==> src/rtl/rc4_pkg.sv <==
// -----------------------------------------------------------------------------
// rc4_pkg
// Shared types for the RC4 message datapath: message geometry, byte/message
// typedefs and the state encoding of ram_writer.
//
// Configuration macro: RAM_WRITER_VERIFY_EN
//   When defined, ram_writer gains two read-back states, and the state
//   encoding grows from 2 to 3 bits.
// -----------------------------------------------------------------------------
package rc4_pkg;

  localparam int MSG_BYTES = 32;
  localparam int BYTE_W    = 8;

  typedef logic [7:0] byte_t;
  typedef byte_t      msg_t [MSG_BYTES-1:0];

`ifdef RAM_WRITER_VERIFY_EN
  typedef enum logic [2:0] {
    RW_IDLE,
    RW_WRITE,
    RW_INC,
    RW_DONE,
    RW_VADDR,
    RW_VCHK
  } ram_writer_state_t;
`else
  typedef enum logic [1:0] {
    RW_IDLE,
    RW_WRITE,
    RW_INC,
    RW_DONE
  } ram_writer_state_t;
`endif

endpackage : rc4_pkg

==> src/rtl/ram_writer.sv <==
// -----------------------------------------------------------------------------
// ram_writer
// Copies a DEPTH-byte message array into a single-port RAM, one byte per
// location, in response to a start/done handshake from the control FSM.
// The array is snapshotted when start is accepted, so the caller may change
// data_in freely while a pass is running.
//
// Timing (defaults): start sampled at edge 0, byte n written during cycle
// 2n+1 (WRITE/INC alternate), done first high in cycle 2*DEPTH+1.
//
// Configuration macro: RAM_WRITER_VERIFY_EN
//   Defined   : after the last write every location is read back and compared
//               with the snapshot; mismatch is set on any difference and
//               stays set until reset or the next accepted start. done is
//               then first high in cycle 4*DEPTH+1.
//   Undefined : ram_q is ignored and mismatch is constant 0.
//
// Ports
//   clk      in   system clock, rising edge
//   reset    in   asynchronous active-high reset
//   start    in   pass request, accepted only in IDLE and DONE
//   data_in  in   DEPTH x DATA_W byte array to write
//   ram_q    in   RAM read data (verify build only)
//   address  out  RAM address
//   data     out  RAM write data (0 outside WRITE)
//   wren     out  RAM write enable, one cycle per byte
//   busy     out  pass in progress
//   done     out  pass complete, held until the next start
//   mismatch out  read-back error flag
// -----------------------------------------------------------------------------
module ram_writer
  import rc4_pkg::*;
#(
  parameter int DEPTH  = MSG_BYTES,
  parameter int DATA_W = BYTE_W,
  parameter int ADDR_W = 5
) (
  input  logic              clk,
  input  logic              reset,
  input  logic              start,
  input  logic [DATA_W-1:0] data_in [DEPTH-1:0],
  input  logic [DATA_W-1:0] ram_q,
  output logic [ADDR_W-1:0] address,
  output logic [DATA_W-1:0] data,
  output logic              wren,
  output logic              busy,
  output logic              done,
  output logic              mismatch
);

  // One extra index bit so the counter can never wrap inside a pass.
  localparam logic [ADDR_W:0] LAST_IDX = (ADDR_W+1)'(DEPTH - 1);

  ram_writer_state_t state_q, state_d;
  logic [ADDR_W:0]   idx_q, idx_d;
  logic              load;
  logic [DATA_W-1:0] buf_q [DEPTH-1:0];

`ifdef RAM_WRITER_VERIFY_EN
  logic mis_q, mis_d;
`else
  // ram_q is part of the fixed port list but has no reader in this build.
  logic unused_ram_q;
  assign unused_ram_q = ^ram_q;
`endif

  // ---------------------------------------------------------------------------
  // Next-state logic
  // ---------------------------------------------------------------------------
  always_comb begin
    state_d = state_q;
    idx_d   = idx_q;
    load    = 1'b0;
`ifdef RAM_WRITER_VERIFY_EN
    mis_d   = mis_q;
`endif
    unique case (state_q)
      RW_IDLE, RW_DONE: begin
        if (start) begin
          load    = 1'b1;
          idx_d   = '0;
          state_d = RW_WRITE;
`ifdef RAM_WRITER_VERIFY_EN
          mis_d   = 1'b0;
`endif
        end
      end
      RW_WRITE: begin
        state_d = RW_INC;
      end
      RW_INC: begin
        if (idx_q == LAST_IDX) begin
`ifdef RAM_WRITER_VERIFY_EN
          idx_d   = '0;
          state_d = RW_VADDR;
`else
          state_d = RW_DONE;
`endif
        end else begin
          idx_d   = idx_q + 1'b1;
          state_d = RW_WRITE;
        end
      end
`ifdef RAM_WRITER_VERIFY_EN
      // Address is presented here; the RAM returns it one cycle later.
      RW_VADDR: begin
        state_d = RW_VCHK;
      end
      RW_VCHK: begin
        if (ram_q != buf_q[idx_q[ADDR_W-1:0]]) begin
          mis_d = 1'b1;
        end
        if (idx_q == LAST_IDX) begin
          state_d = RW_DONE;
        end else begin
          idx_d   = idx_q + 1'b1;
          state_d = RW_VADDR;
        end
      end
`endif
      default: begin
        state_d = RW_IDLE;
      end
    endcase
  end

  // ---------------------------------------------------------------------------
  // Control registers
  // ---------------------------------------------------------------------------
  always_ff @(posedge clk or posedge reset) begin
    if (reset) begin
      state_q <= RW_IDLE;
      idx_q   <= '0;
    end else begin
      state_q <= state_d;
      idx_q   <= idx_d;
    end
  end

`ifdef RAM_WRITER_VERIFY_EN
  always_ff @(posedge clk or posedge reset) begin
    if (reset) begin
      mis_q <= 1'b0;
    end else begin
      mis_q <= mis_d;
    end
  end
`endif

  // Message snapshot: pure data, no reset needed.
  always_ff @(posedge clk) begin
    if (load) begin
      buf_q <= data_in;
    end
  end

  // ---------------------------------------------------------------------------
  // Outputs decoded from registered state only
  // ---------------------------------------------------------------------------
  assign address = idx_q[ADDR_W-1:0];
  assign wren    = (state_q == RW_WRITE);
  assign data    = (state_q == RW_WRITE) ? buf_q[idx_q[ADDR_W-1:0]] : '0;
  assign done    = (state_q == RW_DONE);
  assign busy    = (state_q != RW_IDLE) && (state_q != RW_DONE);

`ifdef RAM_WRITER_VERIFY_EN
  assign mismatch = mis_q;
`else
  assign mismatch = 1'b0;
`endif

endmodule : ram_writer

==> config.mk <==
export PLATFORM = asap7
export DESIGN_NAME = ram_writer
export DESIGN_NICKNAME = d
export VERILOG_FILES = /design/src/rtl/rc4_pkg.sv /design/src/rtl/ram_writer.sv
export SDC_FILE = /design/constraint.sdc
export NUM_CORES = 1
export LEC_CHECK = 0
export ABC_AREA = 1
export BUFFER_PORTS_ARGS = -buffer_cell BUFx4_ASAP7_75t_R
export CAP_MARGIN = 40
export CELL_PAD_IN_SITES_DETAIL_PLACEMENT = 0
export CELL_PAD_IN_SITES_GLOBAL_PLACEMENT = 1
export CORE_ASPECT_RATIO = 1.4
export CORE_MARGIN = 1
export CORE_UTILIZATION = 48
export CORNER = BC
export CTS_BUF_LIST = BUFx8_ASAP7_75t_R
export DETAILED_ROUTE_END_ITERATION = 7
export MAX_ROUTING_LAYER = M5
export PLACE_DENSITY = 0.95
export RECOVER_POWER = 25
export SLEW_MARGIN = 20
export SYNTH_ARGS = -nofsm -noshare
export SYNTH_HDL_FRONTEND = slang
export SYNTH_SLANG_ARGS = --single-unit
==> constraint.sdc <==
# times in ps, capacitances in fF
create_clock -name clk -period 420 [get_ports clk]
set_clock_uncertainty 20 [all_clocks]
set_input_delay 0 -clock clk [delete_from_list [all_inputs] [get_ports clk]]
set_output_delay 0 -clock clk [all_outputs]
set_load 2 [all_outputs]
; ---- Yosys cells after proc, flatten, opt, wreduce, memory -nomap -nowiden
; Cells that the tools add are included.
[totals]
register_bits = 264
wordCells = 60
inputBits = 267
out_inout_bits = 17
[classes]
add_sub_neg = 1
magnitude_cmp = 1
n_reduce_logical = 6
eq_ne = 7
mux = 11
[op_table]
columns = operator, count
row1 = $bmux 8 s5, 1
row2 = $mux 8, 2
row3 = $mux 6, 2
row4 = $pmux 6 s2, 1
row5 = $add 6x1->6 const B, 1
row6 = $eq 6x5->1 const B, 1
row7 = $lt 5x6->1 const B, 1
row8 = $ne 2x2->1 const B, 3
row9 = $pmux 2 s3, 1
row10 = $eq 2x2->1 const B, 2
row11 = $mux 2, 2
row12 = $reduce_bool 2->1, 2
row13 = $reduce_and 3->1, 1
row14 = $eq 2x1->1 const B, 1
row15 = $logic_not 2->1, 1
row16 = $mux 1, 2
row17 = $reduce_or 2->1, 1
row18 = $logic_and 1x1->1, 1

; ---- Longest topological paths before layout
; Gate-level depths: netlist of run 1.
[logic_depth]
word_depth = 4
depth_mapped = 10
depth_no_buf = 7

; ---- Worst setup path before layout of run 1
; OpenSTA, ideal clock, no wires.
[synth_timing]
path_type = register to register
start = register state_q[0]
end = register idx_q[1]
setup_slack_ps = 197.0
setup_ps = 15.4
arrival_time_ps = 187.6
stages_incl_launch_ff = 9
path_buffers = 1
period_less_slack_ps = 223.0
t_required_ps = 384.6
path_cell_list = DFFASRHQNx1 > INVx1 > NOR2x2 > NOR2x2 > AND2x4 > INVx2 > BUFx3 > OAI21x1 > OAI21x1
[synth_between]
elab_chain_cells = 4
word_cells_on_any_way = 9
classes_between = 4 x eq/ne / 1 x mux / 4 x reduce/logical
[synth_rtl]
columns = element, line_no
row1 = from (decl), ram_writer.sv:54  ; ram_writer_state_t state_q, state_d;
row2 = from (signal assigned), ram_writer.sv:135  ; state_q <= state_d;
row3 = $eq 2x2->1 / $logic_not 2->1 (equally long branches), ram_writer.sv:77  ; unique case (state_q)
row4 = $reduce_or 2->1, ram_writer.sv:77
row5 = $ne 2x2->1 (no line) / $reduce_bool 2->1 (equally long branches), n/a
row6 = $reduce_and 3->1 (no line), n/a
row7 = to (signal assigned), ram_writer.sv:136  ; idx_q <= idx_d;
row8 = to (decl), ram_writer.sv:55  ; logic [ADDR_W:0] idx_q, idx_d;
; Several ways; a longest one is shown, not always the timed one.
; A chain may end at the register's enable or synchronous reset.

; ---- Final worst setup path of run 1
[layout_timing]
start = register idx_q[0]
end = output data[0]
[layout_between]
elab_chain_cells = 3
[layout_rtl]
columns = element, line_no
row1 = $bmux 8 s5, ram_writer.sv:162  ; assign data = (state_q == RW_WRITE) ? buf_q[idx_q[ADDR_W-1:0]] : '0;
row2 = $mux 8 (implied by the code), ram_writer.sv:162
row3 = $mux 8, ram_writer.sv:162
row4 = to (decl), ram_writer.sv:44  ; output logic [DATA_W-1:0] data,
; Every way passes these cells. The select of a mux whose other input is x is not followed.

==> impl_metrics.py, run 1 <==
metrics = {
    "place": {
        "io_buffers": 274,
        "place_area_um2": 217,
        "gp_congestion": 0.623,
        "dp_hpwl_um": 3150,
    },
    "drt": {
        "vias": 18000,
        "viasPerCell": 6.45,
        "drc": 0,
        "dr.first_iter.drc_count": 369,
        "antenna_left": 0,
        "drt_pre_antenna_iters": 4,
        "wl_um": 5900,
        "wire_per_inst_um": 2.11,
    },
    "floorplanning": {
        "num_rows": 86,
        "io_pins": 284,
        "die-area_um2": 481,
        "fp.dieH_um": 25.5,
        "die_x_um": 18.8,
        "start_util_pct": 48.9,
        "core_um2": 389,
    },
    "global_routing": {
        "use_m3_pct": 27.0,
        "grtUsagem4_pct": 3.40,
        "grt_usage_pct": 16.1,
        "grt_pass1_vias": 14800,
        "overflow": 0,
        "grt-busiest-layer": "M3",
        "grt_max_degree": 100,
        "grt_pass1_wl_um": 7650,
        "grt.m2_usage_pct": 25.6,
    },
    "setup_path": {
        "crit_path_max_fanout": 31,
        "cp.required_ps": 400,
        "critPathArrivalTime_ps": 373,
        "crit_buf_inv": 3,
        "cp_slowest_stage_delay_ps": 91,
        "r2r-end": "idx_q[3]",
        "worst-r2r-setup-slack_ps": 49,
        "cp_slowest_cell": "INVx1",
        "cpLargestDelayFamily": "buffers and inverters",
        "reg2reg_depth": 8,
        "r2r-start": "state_q[0]",
        "crit_type": "flop to primary output",
        "startpoint_type": "flop",
        "worstSetupEndpointType": "primary output",
        "crit_chain": "INVx1 -> BUFx6f -> AND2x2 -> NOR2x1 -> OAI21x1 -> AOI21x1 -> NOR2x1 -> AOI21x1 -> BUFx4",
    },
    "outcome": {
        "violations": "negative hold slack",
        "outcome": "complete, but fails checks",
    },
    "layout": {
        "diodes": 0,
        "final_common_cell": "BUFx2",
        "layout_common_cells": "859 x BUFx2, 302 x AO21x1, 274 x BUFx4",
        "area_growth_pct": 50.8,
        "nNetsFinal": 2865,
        "drive_above_1_share_pct": 50.5,
        "final_area_um2": 287,
    },
    "timing": {
        "setup_viol": 0,
        "tightest_slew_ps": 216,
        "whs_ps": -52.9,
        "slew_violations": 0,
        "max_freq_mhz": 2540,
        "final.period_utilization_pct": 93.6,
        "period_needed_ps": 393,
        "fin_tns_setup_ps": 0,
        "rsz0062_at_grt": "no",
        "hold_viol": 256,
        "relSlewSlack_pct": 32.6,
    },
    "pwr": {
        "p_leak_nw": 211,
        "ir_drop_mv": 2.71,
        "power.density_nw_per_um2": 6660,
    },
    "synthesis": {
        "synth_area_um2": 190,
        "ys_types": 26,
        "yosysWarningCount": 1,
        "ys_seq_elements": 264,
        "syn_area_per_cell_um2": 0.124,
        "yosysSeqAreaShare_pct": 40.9,
        "synthCells": 1528,
    },
    "cts": {
        "clk_latency_ps": 65,
        "cts_tree": "done",
        "htreeDepth": 1,
        "post_cts.repair.setup_buffers": 0,
        "cts_resized": 0,
        "cts_buffers": 30,
        "clk_path_buf_depth": 3,
        "cts_root_buffer": "BUFx8",
        "clk_pin_slew_ps": 12,
        "cts_sinks": 264,
    },
    "hold_path": {
        "hp-start": "data_in[193]",
        "hold_depth": 3,
        "hp-class": "primary input to flop",
        "holdPathEnd": "buf_q[193]",
    },
    "flow_run": {
        "drv_cap": 0,
    },
}
[worst max-delay path by stage]
stage               slack (ps)  startpoint  cells after the start  endpoint
floorplan                  197  state_q[0]                      8  idx_q[1]
global placement            71  state_q[0]                      8  idx_q[3]
detailed placement          65  state_q[0]                      8  idx_q[3]
CTS                         63  state_q[0]                      8  idx_q[3]
global route                22    idx_q[0]                      9   data[5]
finish                      27    idx_q[0]                      9   data[0]
[worst reg2reg max path: cells and delay by family, from the launching register on]
family	cells	stage delay, ps
buffers and inverters	3	107
and+or+nand+nor	3	91
AOI/OAI and AO/OA	2	78
DFF	1	59
[repair_timing]
action,4_1_cts,5_1_grt
endpoints found under the setup margin,0,0
hold endpoints to repair,264,256
hold buffers,388,466
[metrics by stage]
step / total power, W / std cells / worst slack (ps) / utilization [%] / hold WS [ps]
finish: 0.00191 / 2792 / 27.0 / 73.7 / -52.9
detailed placement: 0.00106 / 1883 / 65.3 / 55.8 / -4.87
global placement: 0.00106 / 1879 / 70.7 / 55.5 / -5.15
CTS: 0.00184 / 2325 / 62.6 / 65.0 / -69.0
global route: 0.00195 / 2792 / 21.6 / 73.7 / -57.5
floorplan: 0.000976 / 1535 / 197 / - / -22.7
[cell families (layout without fill, tap and decap cells)]
logic type	after synthesis	after routing	share of synthesized area [%]
flops	264	264	40.9
xor+xnor	3	3	0.253
buf+inv	224	1309	7.70
compound gates	513	513	27.0
simple gates	522	522	24.2
other cells	2	9	0.0460
[cell usage after synthesis]
| library cell | n | area [um^2] |
|---|---|---|
| OAI21x1 | 128 | 14.9 |
| AOI211x1 | 3 | 0.525 |
| BUFx2 | 87 | 6.34 |
| AND3x1 | 88 | 7.70 |
| XOR2x2 | 3 | 0.481 |
| NAND2x1 | 48 | 4.20 |
| TIEHIx1 | 1 | 0.0437 |
| OA21x2 | 2 | 0.204 |
| NOR2x2 | 3 | 0.437 |
| BUFx4f | 17 | 1.98 |
| OAI22x1 | 3 | 0.437 |
| AND2x2 | 91 | 7.96 |
| AND2x4 | 1 | 0.146 |
| OR2x2 | 23 | 2.01 |
| BUFx3 | 16 | 1.40 |
| TIELOx1 | 1 | 0.0437 |
| NOR2x1 | 268 | 23.4 |
| AOI21x1 | 75 | 8.75 |
| AO21x1 | 302 | 26.4 |
| DFFASRHQNx1 | 8 | 3.03 |
| DFFHQNx1 | 256 | 74.6 |
| BUFx4 | 2 | 0.204 |
| BUFx5 | 1 | 0.117 |
| INVx2 | 4 | 0.233 |
| INVx1 | 96 | 4.20 |
| BUFx6f | 1 | 0.146 |
[registers in the layout, indices dropped and copies added, names as in the netlist]
register / count
buf_q: 256
idx_q: 6
state_q: 2
[power breakdown]
| part | internal [W] | leakage [nW] | switching, W |
|---|---|---|---|
| clock network | 0.000407 | 6.07 | 0.000358 |
| registers | 0.000936 | 36.1 | 0 |
| logic | 0.000153 | 168 | 0.0000542 |
| total | 0.00150 | 211 | 0.000412 |
[per-layer routing]
| layer | vias up | routed length (um) |
|---|---|---|
| M1 | 7116 | - |
| M5 | 0 | 214 |
| M3 | 1254 | 3190 |
| M7 | - | 0 |
| M2 | 9454 | 1920 |
| M6 | 0 | 0 |
| M4 | 188 | 579 |
[layout make-up]
type	instances	area, um^2
clock buffers	37	6.47
clock inverters	17	0.889
fillers	1494	102
inverters	100	4.39
multi-input cells	1038	97.7
flip-flops and latches	264	77.7
well taps	172	5.02
tie cells	9	0.394
repair buffers	1155	94.1
Power figures use the tool's default switching activity.
==> run 2: changes to the inputs <==
- ABC_AREA: 1 -> not set
==> run 2 against run 1 <==
Compared with the run above: the run still ends with negative hold slack unresolved; fmax rose by 0.87%; count of clock-buffer cells in the layout decreased by 1; largest power group unchanged; sequential share of layout area is 2.3 points higher; critical endpoint is now data[5]; first-iteration DRC count rose by 36%; non-clock buffer count down 77.
==> impl_metrics.py, run 2 <==
metrics = {
    "drt": {
        "antenna_left": 0,
        "drc": 0,
        "viasPerCell": 6.55,
        "drt_pre_antenna_iters": 4,
        "wire_per_inst_um": 2.20,
        "dr.first_iter.drc_count": 500,
        "wl_um": 5640,
        "vias": 16800,
    },
    "synthesis": {
        "synthCells": 1368,
        "synth.largest_area_cell": "DFFHQNx1",
        "synthTopCellsByArea": "DFFHQNx1 42%, AO21x1 13%, OA211x2 7.5%",
        "yosysTopAreaCellShare_pct": 42.4,
        "synth_most_common_cell": "AO21x1",
        "synth_common_cells": "265 x AO21x1, 256 x DFFHQNx1, 144 x NOR2x1",
        "ys_seq_elements": 264,
        "syn_area_per_cell_um2": 0.129,
        "ys_types": 31,
        "yosysSeqAreaShare_pct": 44.1,
        "synth_area_um2": 176,
        "synth-main-ff-cell": "DFFHQNx1",
        "yosysWarningCount": 1,
        "async_flop_share_pct": 3.03,
    },
    "layout": {
        "layout_common_cells": "793 x BUFx2, 274 x BUFx4, 265 x AO21x1",
        "nNetsFinal": 2641,
        "final_common_cell": "BUFx2",
        "largest_register": "buf_q",
        "largest_register_ff_count": 256,
        "fill_cells": 1420,
        "area_growth_pct": 50.0,
        "regArea_um2": 77.7,
        "top_regs": "buf_q: 256 flops, idx_q: 6 flops, state_q: 2 flops",
        "multi_input_area_um2": 82.3,
        "drive_above_1_share_pct": 58.3,
        "diodes": 0,
    },
    "place": {
        "dp_worst_setup_slack_ps": 79.8,
        "gp_congestion": 0.644,
        "io_buffers": 274,
        "dp_hpwl_um": 3020,
    },
    "pwr": {
        "p_leak_nw": 172,
        "ir_drop_mv": 5.85,
        "switching_share_pct": 23.6,
        "p_clk_share_pct": 34.3,
        "p_comb_share_pct": 19.2,
        "p_seq_share_pct": 46.5,
        "power.internal_w": 0.00166,
        "switching_power_w": 0.000514,
        "power.density_nw_per_um2": 8230,
    },
    "global_routing": {
        "grt_pass1_vias": 13900,
        "grt_max_degree": 64,
        "use_m3_pct": 26.6,
        "grt.m2_usage_pct": 25.4,
        "grt-busiest-layer": "M3",
        "grtUsagem4_pct": 3.39,
        "overflow": 0,
        "grt_usage_pct": 16.0,
        "grt_pass1_wl_um": 7110,
    },
    "floorplanning": {
        "die-area_um2": 449,
        "num_rows": 83,
        "start_util_pct": 48.7,
        "io_pins": 284,
        "core_um2": 362,
        "fp.dieH_um": 24.7,
        "die_x_um": 18.2,
    },
    "cts": {
        "cts_root_buffer": "BUFx8",
        "cts_buffers": 30,
        "cts_tree": "done",
        "clk_pin_slew_ps": 14,
        "clk_path_buf_depth": 3,
        "clk_latency_ps": 66,
        "cts_sinks": 264,
        "post_cts.repair.setup_buffers": 0,
        "htreeDepth": 1,
    },
    "setup_path": {
        "worstSetupEndpointType": "primary output",
        "crit_path_max_fanout": 21,
        "crit_type": "flop to primary output",
        "startpoint_type": "flop",
        "cp.required_ps": 400,
        "critPathArrivalTime_ps": 370,
    },
    "timing": {
        "hold_viol": 256,
        "fin_tns_setup_ps": 0,
        "slew_violations": 0,
        "tightest_slew_ps": 264,
        "final.period_utilization_pct": 92.8,
        "fin_ws_ps": 30.4,
        "setup_viol": 0,
        "whs_ps": -32.4,
        "relSlewSlack_pct": 17.5,
        "max_freq_mhz": 2570,
        "period_needed_ps": 390,
        "rsz0062_at_grt": "no",
    },
    "outcome": {
        "violations": "negative hold slack",
        "outcome": "complete, but fails checks",
    },
    "flow_run": {
        "drv_cap": 0,
    },
    "hold_path": {
        "hp-class": "primary input to flop",
    },
}
==> run 2: through the flow <==
stage          utilization (%)  hold WS (ps)  area, um^2  total power, W  std cells
6_report                  73.1         -32.4         264         0.00218       2557
5_1_grt                   73.1         -35.3         264         0.00222       2557
4_1_cts                   64.5         -68.8         233         0.00206       2128
3_5_place_dp              55.4         -2.71         201         0.00127       1724
3_3_place_gp              55.4         -3.22         201         0.00127       1724
2_1_floorplan                -         -22.7         177         0.00117       1375
==> run 2: per-layer routing <==
metal,share of wire (%),vias up,wire length [um]
M4,11,220,595
M6,0,0,0
M5,3.9,0,218
M1,-,6546,-
M3,54,1251,3070
M2,31,8739,1750
M7,0,-,0
==> run 2: repair_timing <==
action,in CTS,in global routing
resized for setup,0,1
hold buffers,355,429
hold endpoints to repair,266,258
endpoints found under the setup margin,0,6
==> run 2: kinds of logic after synthesis <==
logic type | after synthesis | share of synthesized area [%]
XOR/XNOR | 2 | 0.182
AO/OA/AOI/OAI | 425 | 24.0
flip-flops | 264 | 44.1
other | 2 | 0.0496
buffers and inverters | 227 | 9.14
AND/OR/NAND/NOR | 448 | 22.6
==> run 2: layout make-up <==
type                       count  share of cell area [%]
clock inverter                13                   0.265
multi-input combinational    875                    31.1
inverter                     116                    1.95
sequential                   264                    29.4
timing repair buffer        1078                    32.9
clock buffer                  36                    2.38
tie                            9                   0.149
tap                          166                    1.83
==> run 2: critical path, cell delays in order (launching register included) <==
cell	delay, ps
DFFASRHQNx1	95
NOR2x2	53
OA211x2	45
OR4x1	31
AO22x1	27
AO32x1	26
BUFx4	20
==> run 2: power by group through the flow <==
stage                     sequential [W]  clock (W)  combinational (W)
final                            0.00101   0.000746           0.000418
after global routing             0.00101   0.000775           0.000430
after CTS                        0.00101   0.000737           0.000314
after detailed placement         0.00103          0           0.000239
after global placement           0.00103          0           0.000238
after floorplan                  0.00103          0           0.000135
==> run 2: worst paths after layout <==
path,depth (start not counted),slack (ps),startpoint,endpoint
setup / recovery,6,30,idx_q[1],data[5]
setup reg to reg,8,40,state_q[0],buf_q[245]
max in group asynchronous,9,356,reset,idx_q[1]
hold reg to reg,2,29,idx_q[5],idx_q[5]
min in group asynchronous,9,9,reset,idx_q[2]
hold / removal,5,-32,data_in[209],buf_q[209]
==> run 3: changes to the inputs <==
- CORE_UTILIZATION: 48 -> 45
- PLACE_DENSITY: 0.95 -> 0.92
- clock period: 420 -> 380 ps (I/O delays scaled with it)
==> run 3 against run 2 <==
Compared with the run above: the flow still finishes with violations (negative hold slack); first-iteration DRC count fell by 19%; flip-flop and latch count did not move; combinational power rose by 10%; clock power rose by 13%; via count fell by 0.76%; critical path type is now flop to flop; sequential share of layout area fell by 0.10 points; critical endpoint is now buf_q[84]; largest power group unchanged.
==> impl_metrics.py, run 3 (same netlist as run 2, synthesis figures left out) <==
metrics = {
    "cts": {
        "cts_buffers": 29,
        "cts_tree": "done",
        "clk_path_buf_depth": 3,
        "post_cts.repair.setup_buffers": 0,
        "cts_sinks": 264,
        "htreeDepth": 1,
        "clk_latency_ps": 66,
        "cts_root_buffer": "BUFx8",
        "clk_pin_slew_ps": 15,
    },
    "drt": {
        "dr.first_iter.drc_count": 406,
        "antenna_left": 0,
        "drt-m2-wl_um": 1760,
        "wl_m3_um": 2960,
        "drt_pre_antenna_iters": 4,
        "wire_per_inst_um": 2.13,
        "wl_um": 5480,
        "drc": 0,
        "topRoutingLayerUsed": "M5",
        "vias": 16600,
        "viasPerCell": 6.47,
        "wl_m4_um": 556,
    },
    "pwr": {
        "p_comb_share_pct": 19.0,
        "power.density_nw_per_um2": 9130,
        "p_leak_nw": 173,
        "ir_drop_mv": 6.38,
        "switching_power_w": 0.000571,
        "p_clk_share_pct": 34.9,
        "p_seq_share_pct": 46.2,
        "power.internal_w": 0.00185,
        "switching_share_pct": 23.6,
    },
    "floorplanning": {
        "start_util_pct": 45.5,
        "fp.dieH_um": 25.4,
        "die-area_um2": 476,
        "num_rows": 86,
        "die_x_um": 18.7,
        "io_pins": 284,
        "core_um2": 387,
    },
    "setup_path": {
        "startpoint_type": "flop",
        "crit_chain": "INVx2 -> AND2x2 -> OR2x2 -> NOR2x1 -> BUFx2 -> NOR2x1 -> AO21x1 -> BUFx2",
        "cp_slowest_cell": "BUFx2",
        "crit_path_max_fanout": 74,
        "critPathArrivalTime_ps": 404,
        "cp.required_ps": 420,
        "r2r-start": "state_q[0]",
        "r2r-end": "buf_q[84]",
        "reg2reg_depth": 8,
        "worst-r2r-setup-slack_ps": 16,
        "crit_buf_inv": 3,
        "cpLargestDelayFamily": "buffers and inverters",
        "worstSetupEndpointType": "flop",
        "crit_type": "flop to flop",
        "cp_slowest_stage_delay_ps": 88,
    },
    "timing": {
        "relSlewSlack_pct": 17.3,
        "hold_viol": 255,
        "fin_tns_setup_ps": 0,
        "final.period_utilization_pct": 95.7,
        "rsz0062_at_grt": "no",
        "slew_violations": 0,
        "max_freq_mhz": 2750,
        "setup_viol": 0,
        "whs_ps": -31.5,
        "tightest_slew_ps": 265,
        "period_needed_ps": 364,
    },
    "layout": {
        "diodes": 0,
        "nNetsFinal": 2643,
        "final_common_cell": "BUFx2",
        "largest_register": "buf_q",
        "drive_above_1_share_pct": 58.5,
        "area_growth_pct": 50.6,
        "layout_common_cells": "792 x BUFx2, 274 x BUFx4, 265 x AO21x1",
        "top_regs": "buf_q: 256 flops, idx_q: 6 flops, state_q: 2 flops",
        "largest_register_ff_count": 256,
    },
    "global_routing": {
        "grt_usage_pct": 15.1,
        "grt_pass1_vias": 13800,
        "overflow": 0,
        "grt_max_degree": 90,
        "grt_pass1_wl_um": 7040,
    },
    "hold_path": {
        "hp-start": "data_in[152]",
        "holdPathEnd": "buf_q[152]",
        "hp-class": "primary input to flop",
        "hold_depth": 5,
    },
    "flow_run": {
        "drv_cap": 0,
    },
    "place": {
        "io_buffers": 274,
        "gp_congestion": 0.643,
        "dp_hpwl_um": 3050,
    },
    "outcome": {
        "outcome": "complete, but fails checks",
        "violations": "negative hold slack",
    },
}
run 3: changes by cell type in the layout (fill, tap and decap cells not counted), sizes merged:
cell / change
BUF: +4
INV: +3
run 3: worst max path at each step:
stage / from / to / slack [ps] / cells after the start
floorplan: state_q[0] / buf_q[37] / 152 / 8
global placement: idx_q[1] / data[5] / 77 / 6
detailed placement: idx_q[1] / data[5] / 75 / 6
CTS: idx_q[1] / data[5] / 5 / 6
global route: state_q[0] / buf_q[82] / 11 / 8
finish: state_q[0] / buf_q[84] / 16 / 8
run 3: timing repair:
item | 4_1_cts | 5_1_grt
resized for setup | 0 | 1
endpoints found under the hold margin | 266 | 258
endpoints found under the setup margin | 0 | 7
hold buffers | 358 | 429
run 3: tightest hold or removal path, stage by stage:
cell and delay (ps):
BUFx2 11, BUFx4 17, BUFx2 13, AO21x1 14, BUFx2 12
run 3: stage by stage:
| stage | std cells | area [um^2] | utilization, % | setup WS (ps) | power, W |
|---|---|---|---|---|---|
| 2_1_floorplan | 1375 | 177 | - | 152 | 0.00129 |
| 3_3_place_gp | 1730 | 201 | 51.8 | 76.6 | 0.00141 |
| 3_5_place_dp | 1730 | 201 | 51.8 | 75.2 | 0.00141 |
| 4_1_cts | 2141 | 234 | 60.5 | 5.24 | 0.00230 |
| 5_1_grt | 2570 | 265 | 68.5 | 11.4 | 0.00247 |
| 6_report | 2570 | 265 | 68.5 | 16.3 | 0.00242 |
run 3: cell type report:
cell class / instances / area (um^2)
inverters: 116 / 5.16
clock inverters: 16 / 0.875
fillers: 1580 / 122
tie cells: 9 / 0.394
multi-input cells: 875 / 82.3
clock buffers: 37 / 6.47
flip-flops and latches: 264 / 77.7
well taps: 172 / 5.02
repair buffers: 1081 / 87.4
run 3: routing by layer:
metal | track usage, % | up-vias
M7 | - | -
M6 | - | 0
M2 | 23.9 | 8775
M1 | - | 6555
M5 | 3.32 | 0
M4 | 3.12 | 188
M3 | 25.6 | 1110
run 3: power by group through the flow:
stage / Combinational, W / Sequential [W] / Clock [W]
after floorplan: 0.000149 / 0.00114 / 0
after global placement: 0.000262 / 0.00114 / 0
after detailed placement: 0.000264 / 0.00114 / 0
after CTS: 0.000348 / 0.00112 / 0.000839
after global routing: 0.000475 / 0.00112 / 0.000876
final: 0.000460 / 0.00112 / 0.000844
